**src/rtl/linear_credit_queue.sv**
```systemverilog
// Credit-gated reservation front end feeding a shift-register FIFO of SRAM linear
// base addresses and config ids, with a head look-ahead window and sticky error flags.
module linear_credit_queue #(
  parameter int LBW   = 16,
  parameter int IDBW  = 3,
  parameter int DEPTH = 3,
  parameter int WIN   = 2,
  parameter int CBW   = $clog2(DEPTH + 1)
) (
  input  logic                  i_clk,
  input  logic                  i_rst,
  input  logic                  res_rdy,
  output logic                  res_ack,
  output logic                  resf_rdy,
  input  logic                  resf_ack,
  input  logic                  push_rdy,
  output logic                  push_ack,
  input  logic [LBW-1:0]        i_push_linear,
  input  logic [IDBW-1:0]       i_push_id,
  output logic                  pop_rdy,
  input  logic                  pop_ack,
  output logic [WIN*LBW-1:0]    o_linear,
  output logic [WIN*IDBW-1:0]   o_id,
  output logic [WIN-1:0]        o_wvalid,
  output logic [CBW-1:0]        o_count,
  output logic [CBW-1:0]        o_credit,
  output logic                  o_full,
  input  logic                  i_flush,
  output logic [1:0]            o_err
);

  logic [CBW-1:0]        countQ, countD;
  logic [CBW-1:0]        creditQ, creditD;
  logic [DEPTH*LBW-1:0]  linQ, linD;
  logic [DEPTH*IDBW-1:0] idQ, idD;
  logic [1:0]            errQ, errD;
  logic                  resFire, pushFire, popFire;
  logic [CBW-1:0]        tailIdx;

  assign o_full   = (creditQ == CBW'(DEPTH));
  assign resf_rdy = res_rdy && !o_full && !i_flush;
  assign res_ack  = resf_ack && resf_rdy;
  assign pop_rdy  = (countQ != '0) && !i_flush;
  assign push_ack = push_rdy && (countQ < CBW'(DEPTH)) && !i_flush;

  assign resFire  = res_ack;
  assign pushFire = push_ack;
  assign popFire  = pop_rdy && pop_ack;
  assign tailIdx  = countQ - CBW'(popFire);

  // Pop shifts every slot one step toward the head; the top slot keeps its stale value.
  always_comb begin
    linD = linQ;
    idD  = idQ;
    if (popFire) begin
      linD = {linQ[DEPTH*LBW-1 -: LBW], linQ[DEPTH*LBW-1:LBW]};
      idD  = {idQ[DEPTH*IDBW-1 -: IDBW], idQ[DEPTH*IDBW-1:IDBW]};
    end
    if (pushFire) begin
      for (int i = 0; i < DEPTH; i++) begin
        if (CBW'(i) == tailIdx) begin
          linD[i*LBW +: LBW]  = i_push_linear;
          idD[i*IDBW +: IDBW] = i_push_id;
        end
      end
    end
  end

  always_comb begin
    countD  = countQ + CBW'(pushFire) - CBW'(popFire);
    creditD = creditQ;
    if (resFire && !popFire)
      creditD = creditQ + CBW'(1);
    else if (!resFire && popFire && (creditQ != '0))
      creditD = creditQ - CBW'(1);
    if (i_flush) begin
      countD  = '0;
      creditD = '0;
    end
    errD = errQ | {push_rdy && (countQ >= creditQ), pop_ack && !pop_rdy};
  end

  always_ff @(posedge i_clk or posedge i_rst) begin
    if (i_rst) begin
      countQ  <= '0;
      creditQ <= '0;
      linQ    <= '0;
      idQ     <= '0;
      errQ    <= '0;
    end else begin
      countQ  <= countD;
      creditQ <= creditD;
      linQ    <= linD;
      idQ     <= idD;
      errQ    <= errD;
    end
  end

  assign o_linear = linQ[WIN*LBW-1:0];
  assign o_id     = idQ[WIN*IDBW-1:0];
  assign o_count  = countQ;
  assign o_credit = creditQ;
  assign o_err    = errQ;

  for (genvar k = 0; k < WIN; k++) begin : gWvalid
    assign o_wvalid[k] = (CBW'(k) < countQ);
  end

endmodule
```
**config.mk**
```make
export PLATFORM = asap7
export DESIGN_NAME = linear_credit_queue
export DESIGN_NICKNAME = d
export VERILOG_FILES = /design/src/rtl/linear_credit_queue.sv
export SDC_FILE = /design/constraint.sdc
export NUM_CORES = 1
export LEC_CHECK = 0
export BUFFER_PORTS_ARGS = -buffer_cell BUFx2_ASAP7_75t_R
export CAP_MARGIN = 20
export CELL_PAD_IN_SITES_DETAIL_PLACEMENT = 0
export CELL_PAD_IN_SITES_GLOBAL_PLACEMENT = 1
export CORE_ASPECT_RATIO = 1.75
export CORE_MARGIN = 0.75
export CORE_UTILIZATION = 49
export CORNER = BC
export CTS_CLUSTER_DIAMETER = 8
export DETAILED_ROUTE_END_ITERATION = 7
export GPL_ROUTABILITY_DRIVEN = 0
export PLACE_DENSITY = 0.95
export SLEW_MARGIN = 20
export SYNTH_ARGS = -nofsm -noshare
export SYNTH_HDL_FRONTEND = slang
export SYNTH_SLANG_ARGS = --single-unit
```
**constraint.sdc**
```tcl
# times in ps, capacitances in fF
create_clock -name i_clk -period 267 [get_ports i_clk]
set_input_delay 53.4 -clock i_clk [delete_from_list [all_inputs] [get_ports i_clk]]
set_output_delay 53.4 -clock i_clk [all_outputs]
set_load 1 [all_outputs]
```
**asap7_excerpts/config.mk**
```make
# Some lines of asap7/config.mk
# The design's config.mk overrides what is set with ?=.
export DONT_USE_CELLS          = *x1p*_ASAP7* *xp*_ASAP7*
export DONT_USE_CELLS          += SDF* ICG*
export PLACE_DENSITY ?= 0.60
export MIN_ROUTING_LAYER       ?= M2
export MIN_CLK_ROUTING_LAYER   ?= M4
export MAX_ROUTING_LAYER       ?= M7
```
**asap7_excerpts/tech.lef**
```lef
# Some lines of asap7/lef/asap7_tech_1x_201209.lef
LAYER M2
  TYPE ROUTING ;
  DIRECTION HORIZONTAL ;
  WIDTH 0.018 ;
  PITCH 0.045 0.036 ;
END M2
LAYER M3
  TYPE ROUTING ;
  DIRECTION VERTICAL ;
  PITCH 0.036 ;
  WIDTH 0.018 ;
END M3
LAYER M4
  TYPE ROUTING ;
  DIRECTION HORIZONTAL ;
  PITCH 0.048 ;
  WIDTH 0.024 ;
END M4
LAYER M5
  TYPE ROUTING ;
  DIRECTION VERTICAL ;
  PITCH 0.048 ;
  WIDTH 0.024 ;
END M5
LAYER M6
  TYPE ROUTING ;
  DIRECTION HORIZONTAL ;
  PITCH 0.064 ;
  WIDTH 0.032 ;
END M6
LAYER M7
  TYPE ROUTING ;
  DIRECTION VERTICAL ;
  PITCH 0.064 ;
  WIDTH 0.032 ;
  TYPE ROUTING ;
  DIRECTION VERTICAL ;
END M7
# Some lines of asap7/lef/asap7sc7p5t_28_R_1x_220121a.lef
SITE asap7sc7p5t
  CLASS CORE ;
  SIZE 0.054 BY 0.270 ;
END asap7sc7p5t
```
**asap7_excerpts/setRC.tcl**
```tcl
# Some lines of asap7/setRC.tcl
# kohm/um and fF/um, for estimates until the routed wires are extracted.
set_layer_rc -layer M2 -resistance 4.62311E-02 -capacitance 1.84542E-01
set_layer_rc -layer M3 -resistance 3.63251E-02 -capacitance 1.53955E-01
set_layer_rc -layer M4 -resistance 2.03083E-02 -capacitance 1.89434E-01
set_layer_rc -layer M5 -resistance 1.93005E-02 -capacitance 1.71593E-01
set_layer_rc -layer M6 -resistance 1.18619E-02 -capacitance 1.76146E-01
set_layer_rc -layer M7 -resistance 1.25311E-02 -capacitance 1.47030E-01
set_wire_rc -signal -resistance 3.23151E-02 -capacitance 1.73323E-01
set_wire_rc -clock -resistance 5.13971E-02 -capacitance 1.44549E-01
```
**asap7_excerpts/cells.lib**
```liberty
/* An excerpt, not the whole library; the values are those that the flow read. It holds, for a
   selection of cell families, the type with the most total area after synthesis. Some cells of the
   worst setup path after layout are included. Some of that path's arcs have their delay table, with
   only the index points near the path's slews and loads. The other tables are samples, cut to their
   first index points. Units and nominal conditions, the same in each file, are given once.
   Everything else is left out. */
/* asap7/lib/NLDM/asap7sc7p5t_AO_RVT_FF_nldm_211120.lib.gz */
library (asap7sc7p5t_AO_RVT_FF_nldm_211120) {
  delay_model : table_lookup;
  capacitive_load_unit (1,ff);
  leakage_power_unit : "1pW";
  time_unit : "1ps";
  voltage_unit : "1V";
  nom_temperature : 0;
  nom_voltage : 0.77;
  operating_conditions (PVT_0P77V_0C) {
    process : 1;
    temperature : 0;
    voltage : 0.77;
  }
  lu_table_template (delay_template_7x7_x1) {
    variable_1 : input_net_transition;
    variable_2 : total_output_net_capacitance;
  }
  power_lut_template (power_template_7x7_x1) {
    variable_1 : input_transition_time;
    variable_2 : total_output_net_capacitance;
  }
  cell (AO211x2_ASAP7_75t_R) {
    area : 0.23328;
    leakage_power () {
      value : 124.736;
    }
    pin (Y) {
      direction : output;
      function : "(A1 * A2) + (B) + (C)";
      internal_power () {
        related_pin : "C";
        when : "(!A1 * !A2 * !B)";
        rise_power (power_template_7x7_x1) {
          index_1 ("5, 10, 20");
          index_2 ("1.44, 2.88");
          values ( \
            "0.190729, 0.200096", \
            "0.179687, 0.188369", \
            "0.16974, 0.175412" \
          );
        }
      }
    }
    pin (A1) {
      direction : input;
      capacitance : 0.99904;
      rise_capacitance : 0.983469;
      fall_capacitance : 0.99904;
    }
    pin (A2) {
      direction : input;
      capacitance : 0.946684;
      rise_capacitance : 0.937693;
      fall_capacitance : 0.946684;
    }
    pin (B) {
      direction : input;
      capacitance : 0.903784;
      rise_capacitance : 0.888468;
      fall_capacitance : 0.903784;
    }
    pin (C) {
      direction : input;
      capacitance : 0.944065;
      rise_capacitance : 0.944065;
      fall_capacitance : 0.942056;
    }
  }
  cell (AOI21x1_ASAP7_75t_R) {
    area : 0.11664;
    pin (Y) {
      direction : output;
      function : "(!A1 * !B) + (!A2 * !B)";
      timing () {
        related_pin : "A1";
        timing_sense : negative_unate;
        timing_type : combinational;
        cell_fall (delay_template_7x7_x1) {
          index_1 ("40, 80");
          index_2 ("1.44, 2.88");
          values ( \
            "14.7353, 19.315", \
            "18.5546, 24.4104" \
          );
        }
      }
    }
    pin (A1) {
      direction : input;
      capacitance : 1.23979;
      rise_capacitance : 1.22328;
      fall_capacitance : 1.23979;
    }
    pin (A2) {
      direction : input;
      capacitance : 1.08977;
      rise_capacitance : 1.08884;
      fall_capacitance : 1.08977;
    }
    pin (B) {
      direction : input;
      capacitance : 1.24162;
      rise_capacitance : 1.24162;
      fall_capacitance : 1.23913;
    }
  }
}
/* asap7/lib/NLDM/asap7sc7p5t_INVBUF_RVT_FF_nldm_220122.lib.gz */
library (asap7sc7p5t_INVBUF_RVT_FF_nldm_211120) {
  lu_table_template (delay_template_7x7_x1) {
    variable_1 : input_net_transition;
    variable_2 : total_output_net_capacitance;
  }
  cell (BUFx2_ASAP7_75t_R) {
    area : 0.0729;
    pin (Y) {
      direction : output;
      function : "A";
      timing () {
        related_pin : "A";
        timing_sense : positive_unate;
        timing_type : combinational;
        cell_fall (delay_template_7x7_x1) {
          index_1 ("20, 40");
          index_2 ("1.44, 2.88");
          values ( \
            "18.1586, 20.3794", \
            "22.9131, 25.2633" \
          );
        }
      }
    }
    pin (A) {
      direction : input;
      capacitance : 0.577042;
      rise_capacitance : 0.577042;
      fall_capacitance : 0.576706;
    }
  }
  cell (BUFx3_ASAP7_75t_R) {
    area : 0.08748;
    pin (Y) {
      direction : output;
      function : "A";
      timing () {
        related_pin : "A";
        timing_sense : positive_unate;
        timing_type : combinational;
        cell_fall (delay_template_7x7_x1) {
          index_1 ("20, 40");
          index_2 ("11.52, 23.04, 46.08");
          values ( \
            "26.0084, 35.091, 52.977", \
            "30.9357, 40.0614, 57.9568" \
          );
        }
      }
    }
    pin (A) {
      direction : input;
      capacitance : 0.693513;
      rise_capacitance : 0.693366;
      fall_capacitance : 0.693513;
    }
  }
}
/* asap7/lib/NLDM/asap7sc7p5t_OA_RVT_FF_nldm_211120.lib.gz */
library (asap7sc7p5t_OA_RVT_FF_nldm_211120) {
  cell (OA21x2_ASAP7_75t_R) {
    area : 0.10206;
    leakage_power () {
      value : 118.393;
    }
    pin (Y) {
      direction : output;
      function : "(A1 * B) + (A2 * B)";
    }
    pin (A1) {
      direction : input;
      capacitance : 0.618357;
      rise_capacitance : 0.61012;
      fall_capacitance : 0.618357;
    }
    pin (A2) {
      direction : input;
      capacitance : 0.64849;
      rise_capacitance : 0.64849;
      fall_capacitance : 0.648421;
    }
    pin (B) {
      direction : input;
      capacitance : 0.636321;
      rise_capacitance : 0.636321;
      fall_capacitance : 0.629252;
    }
  }
}
/* asap7/lib/NLDM/asap7sc7p5t_SEQ_RVT_FF_nldm_220123.lib */
library (asap7sc7p5t_SEQ_RVT_FF_nldm_220123) {
  lu_table_template (delay_template_7x7) {
    variable_1 : input_net_transition;
    variable_2 : total_output_net_capacitance;
  }
  power_lut_template (passive_power_template_7x1) {
    variable_1 : input_transition_time;
  }
  cell (DFFASRHQNx1_ASAP7_75t_R) {
    area : 0.37908;
    leakage_power () {
      value : 190.671;
    }
    pin (QN) {
      direction : output;
      function : "IQN";
      timing () {
        related_pin : "CLK";
        timing_sense : non_unate;
        timing_type : rising_edge;
        cell_rise (delay_template_7x7) {
          index_1 ("10, 20");
          index_2 ("2.88, 5.76, 11.52, 23.04");
          values ( \
            "47.8334, 57.5094, 74.0094, 104.727", \
            "50.5411, 60.2201, 76.7139, 107.432" \
          );
        }
      }
    }
    pin (CLK) {
      direction : input;
      capacitance : 0.503152;
      rise_capacitance : 0.503152;
      fall_capacitance : 0.502958;
      internal_power () {
        when : "(!D * !RESETN * !SETN * !QN)";
        rise_power (passive_power_template_7x1) {
          index_1 ("5, 10");
          values ( \
            "0.3345, 0.32966" \
          );
        }
      }
    }
    pin (D) {
      direction : input;
      capacitance : 0.623429;
      rise_capacitance : 0.623429;
      fall_capacitance : 0.620511;
    }
    pin (RESETN) {
      direction : input;
      capacitance : 0.802909;
      rise_capacitance : 0.802909;
      fall_capacitance : 0.800303;
    }
    pin (SETN) {
      direction : input;
      capacitance : 1.16446;
      rise_capacitance : 1.16211;
      fall_capacitance : 1.16446;
    }
    ff (IQN,IQNN) {
      clear : "!SETN";
      clocked_on : "CLK";
      next_state : "!D";
      preset : "!RESETN";
    }
  }
}
```
# Cells and area after synthesis, for the excerpt's cell types
# synth_cell_usage
cell	n	area_um2
DFFASRHQNx1	63	23.882
AO211x2	19	4.432
OA21x2	41	4.184
BUFx2	56	4.082
AOI21x1	22	2.566
BUFx3	9	0.787
types not in the excerpt (22)	182	16.300
all cells	392	56.235

# Slew, load and delay along the final worst setup path
# Extracted parasitics: loads include the wires, and delays are computed at the effective capacitance, not at the whole load.
# layout_launch
path_kind	reg2out
launch_clk_at_ps	45.5
# layout_arcs
cell	arc	edges	input_wire_delay_ps	input_transition_ps	output_load_fF	cell_delay_ps
DFFASRHQNx1	CLK->QN	rise->rise	0.0	15.7	7.30	63.1
AOI21x1	A1->Y	rise->fall	0.6	54.2	2.74	20.5
BUFx3	A->Y	fall->fall	0.2	26.3	12.81	27.7
BUFx2	A->Y	fall->fall	2.3	27.1	1.25	19.5
# layout_capture
arrival_time_ps	179.6
required_time_ps	213.6
path_slack_ps	34.0

==> results summary <==
For this run, the number of Yosys warnings is 1. The initial utilization of the core area, before any placement, comes to 0.4978. The detailed router finished its first iteration with 80 violations.

The number of diodes came out at 0. The clock passes through at most 2 buffers. In this run the worst setup path begins at o_count[1]. The number of cells in the finished layout apart from fillers came out at 591. Of the total synthesized cell area, the portion taken by AND, OR, NAND and NOR gates is 0.1216. The sequential fraction of design power is 0.444. The post-CTS setup repair buffer count is 0. The critical path is of the flop to primary output type. The post-route worst hold slack came out at 22.94 ps. The power density over cell area is 16470 mW/mm2. The total negative setup slack is 0 ps. The die outline area is 150.4 um2. The data arrival time of the worst path is 180 ps.

The detailed router placed 3739 vias in this run. The number of different library cells in the post-synthesis netlist is 28. For this run, asynchronously set or reset flops after synthesis account for 1.000. The number of gates given a new drive strength after cts is 0.

After detailed routing, the number of vias per cell comes to 6.327. The worst setup path is captured at a primary output. The minimum setup slack among reg-to-reg paths is 56 ps.

The final net count is 508. The total overflow left after global routing is 0. The setup violation total in the final timing report came out at 0. The post-synthesis adder-cell area fraction came out at 0.002333.

The commonest cells after synthesis are DFFASRHQNx1_ASAP7_75t_R (63), BUFx2_ASAP7_75t_R (56), INVx1_ASAP7_75t_R (45), OA21x2_ASAP7_75t_R (41), AND3x1_ASAP7_75t_R (38). The slew at the pin closest to its max-slew limit came out at 106.5 ps. Buffers inserted during clock tree synthesis total 9. The total area inside the core boundary comes to 113.0 um2. In this run the worst setup path terminates at pop_rdy. The later-pin clock latency in the skew report came out at 46 ps. The first TritonRoute pass finished after 3 iterations. Based on the critical path, the design can be clocked at up to 4.292 GHz. The clock group share of total power is 0.290. The leakage power summed over all cells is 0.03153 uW. For the worst flop-to-flop path, the logic depth is 5. TritonCTS built the clock tree. The hold-fix buffer count after cts is 0.

The instance count of the mapped netlist came out at 392. The die is 9.598 um wide. Of the total power, the share spent switching nets is 0.2983. The dominant combinational cell family by area after synthesis is compound AO/OA/AOI/OAI gates. The share of total power dissipated in combinational logic is 0.267. The post-detailed-route wirelength per cell came out at 1.773 um. The total routing usage reported by global routing is 0.08981. In this run the count of I/O pins placed on the die edge is 77.

The pin count of the biggest net entering global routing is 64. The global-route wire length before repair came out at 1708 um. The via count of the first global-routing pass is 3673.

The number of max-slew violations in the final report came out at 0. The master cell of the clock root buffer is BUFx4_ASAP7_75t_R. In this run the critical register-to-register path is launched from o_count[0].

The run finished with clean final reports. The worst-path maximum fanout is 16. The worst slack at placement came out at 43.37 ps. The die span in y is 15.67 um. The number of placed instances, taps included came out at 575. The netlist area before placement is 56.24 um2. The minimum clock period after layout is 233.0 ps. The HPWL reported at the end of detailed placement came out at 723.4 um. Of the post-synthesis cell area, the dominant cell type holds 0.4247.

Summed over all instances, the cell type with the most area after synthesis is DFFASRHQNx1_ASAP7_75t_R. The H-tree depth is 3. The max-cap check violation count is 0.

The fraction of the mapped netlist area in compound gates is 0.3088. The xor-xnor portion of the synthesized cell area came out at 0. Sorting the synthesized cells by area gives the leading types as DFFASRHQNx1_ASAP7_75t_R (42%), AO211x2_ASAP7_75t_R (7.9%), OA21x2_ASAP7_75t_R (7.4%), BUFx2_ASAP7_75t_R (7.3%), AND3x1_ASAP7_75t_R (5.9%).

The library cell with the highest instance count after synthesis is DFFASRHQNx1_ASAP7_75t_R. The proportion of layout cells with a drive suffix above 1 came out at 0.3655. Clock-pin slew was measured on the worst setup and hold paths at 16 ps. The worst relative slew slack is 0.6671. Data on the critical path is required at its endpoint by 214 ps. Dividing the final minimum period by the clock period gives 0.8725.

In this run the critical register-to-register path is captured at linQ[42]. The average size of a mapped cell is 0.1435 um2. The worst hold path class is input pin to flop. The number of flip-flops and latches in the synthesized netlist came out at 63. The worst clock skew came out at 2.688 ps. For this run, the leading register cell type out of synthesis is DFFASRHQNx1_ASAP7_75t_R. The sequential element share of the synthesized area is 0.4247.

The worst setup margin came out at 34.03 ps. The internal power came out at 749.2 uW. The switching power total is 318.5 uW. The clock net in this run drives a total of 63 sinks.

The count of nets left with antenna violations after detail routing came out at 0. The number of I/O port buffers is 76. The peak ir drop on the vdd network is 4.757 mV. Setup repair after global routing left no endpoint under its margin. The number of hold violations in the final report is 0. Summed over all layers, the routed wires come to 1048 um. For this run, design rule violations remaining after detail routing come to 0. The worst setup path is launched from a flop. After floorplanning, the core was divided into 52 placement rows. The post-synthesis to final-layout area growth came out at 15.27%.
-- per-layer routing --
metal	vias up	wire length (um)	GRT usage
M5	0	51	0.03918
M1	1404	-	-
M4	50	85	0.02375
M6	0	0	0
M7	-	0	0
M2	2080	349	0.1839
M3	205	562	0.1913
-- power groups by stage --
stage               logic [uW]  registers, uW  clock network, uW
floorplan                  256            472                  0
global placement           282            481                  0
detailed placement         285            482                  0
CTS                        287            474                312
global route               301            478                323
finish                     285            474                309
-- state kept, by name, indices dropped and copies added (netlist names) --
signal / flops
linQ: 48
idQ: 9
o_count: 2
o_credit: 2
o_err: 2
-- metrics by stage --
stage	area, um2	utilization	total power [uW]
floorplan	58.95	-	728.7
global placement	62.81	0.5560	762.7
detailed placement	62.81	0.5560	767.1
CTS	64.82	0.5738	1073
global route	64.82	0.5738	1102
finish	64.82	0.5738	1068
-- critical path, stage by stage, from the launching register on --
cell	delay, ps
DFFASRHQNx1_ASAP7_75t_R	63
AOI21x1_ASAP7_75t_R	21
BUFx3_ASAP7_75t_R	28
BUFx2_ASAP7_75t_R	20
-- how the worst min path moves through the flow --
stage	from	end	slack, ps	depth (start not counted)
after floorplan	o_err[0]	o_err[0]	36	1
after global placement	o_err[0]	o_err[0]	38	1
after detailed placement	o_err[0]	o_err[0]	38	1
after CTS	i_push_linear[11]	linQ[11]	21	2
after global routing	i_push_id[0]	idQ[0]	19	2
final	i_push_linear[11]	linQ[11]	23	2
-- layout by cell type, fill, tap and decap left out --
| master | netlist | final |
|---|---|---|
| BUFx6f_ASAP7_75t_R | 4 | 1 |
| AOI21x1_ASAP7_75t_R | 22 | 22 |
| OR2x2_ASAP7_75t_R | 2 | 2 |
| NAND2x1_ASAP7_75t_R | 25 | 25 |
| OR5x1_ASAP7_75t_R | 1 | 1 |
| OA211x2_ASAP7_75t_R | 3 | 3 |
| AO221x1_ASAP7_75t_R | 1 | 1 |
| AO32x1_ASAP7_75t_R | 1 | 1 |
| AND4x1_ASAP7_75t_R | 3 | 3 |
| OA21x2_ASAP7_75t_R | 41 | 41 |
| DFFASRHQNx1_ASAP7_75t_R | 63 | 63 |
| BUFx8_ASAP7_75t_R | 0 | 1 |
| NOR2x1_ASAP7_75t_R | 2 | 2 |
| AOI211x1_ASAP7_75t_R | 19 | 19 |
| OR3x1_ASAP7_75t_R | 1 | 1 |
| AND5x1_ASAP7_75t_R | 1 | 1 |
| INVx2_ASAP7_75t_R | 3 | 4 |
| TIEHIx1_ASAP7_75t_R | 1 | 63 |
| AO21x1_ASAP7_75t_R | 23 | 23 |
| BUFx2_ASAP7_75t_R | 56 | 78 |
| AND3x1_ASAP7_75t_R | 38 | 38 |
| AND2x2_ASAP7_75t_R | 4 | 4 |
| MAJx2_ASAP7_75t_R | 1 | 1 |
| BUFx12_ASAP7_75t_R | 0 | 3 |
| AO211x2_ASAP7_75t_R | 19 | 19 |
| INVx1_ASAP7_75t_R | 45 | 44 |
| OAI21x1_ASAP7_75t_R | 2 | 2 |
| BUFx3_ASAP7_75t_R | 9 | 11 |
| BUFx4_ASAP7_75t_R | 0 | 9 |
| INVx3_ASAP7_75t_R | 0 | 1 |
-- final cells by class --
class / count / area [um2]
fillers: 619 / 48.14
multi-input cells: 209 / 24.33
flip-flops and latches: 63 / 23.88
repair buffers: 88 / 6.648
well taps: 104 / 3.033
tie cells: 63 / 2.756
inverters: 48 / 2.158
clock buffers: 15 / 1.939
clock inverters: 1 / 0.07290
-- kinds of logic after synthesis --
kind of cell | after synthesis
adder cells (fa/ha/maj) | 1
flip-flops | 63
buffers and inverters | 119
AO/OA/AOI/OAI | 131
other | 1
AND/OR/NAND/NOR | 77
Power figures use the tool's default switching activity.
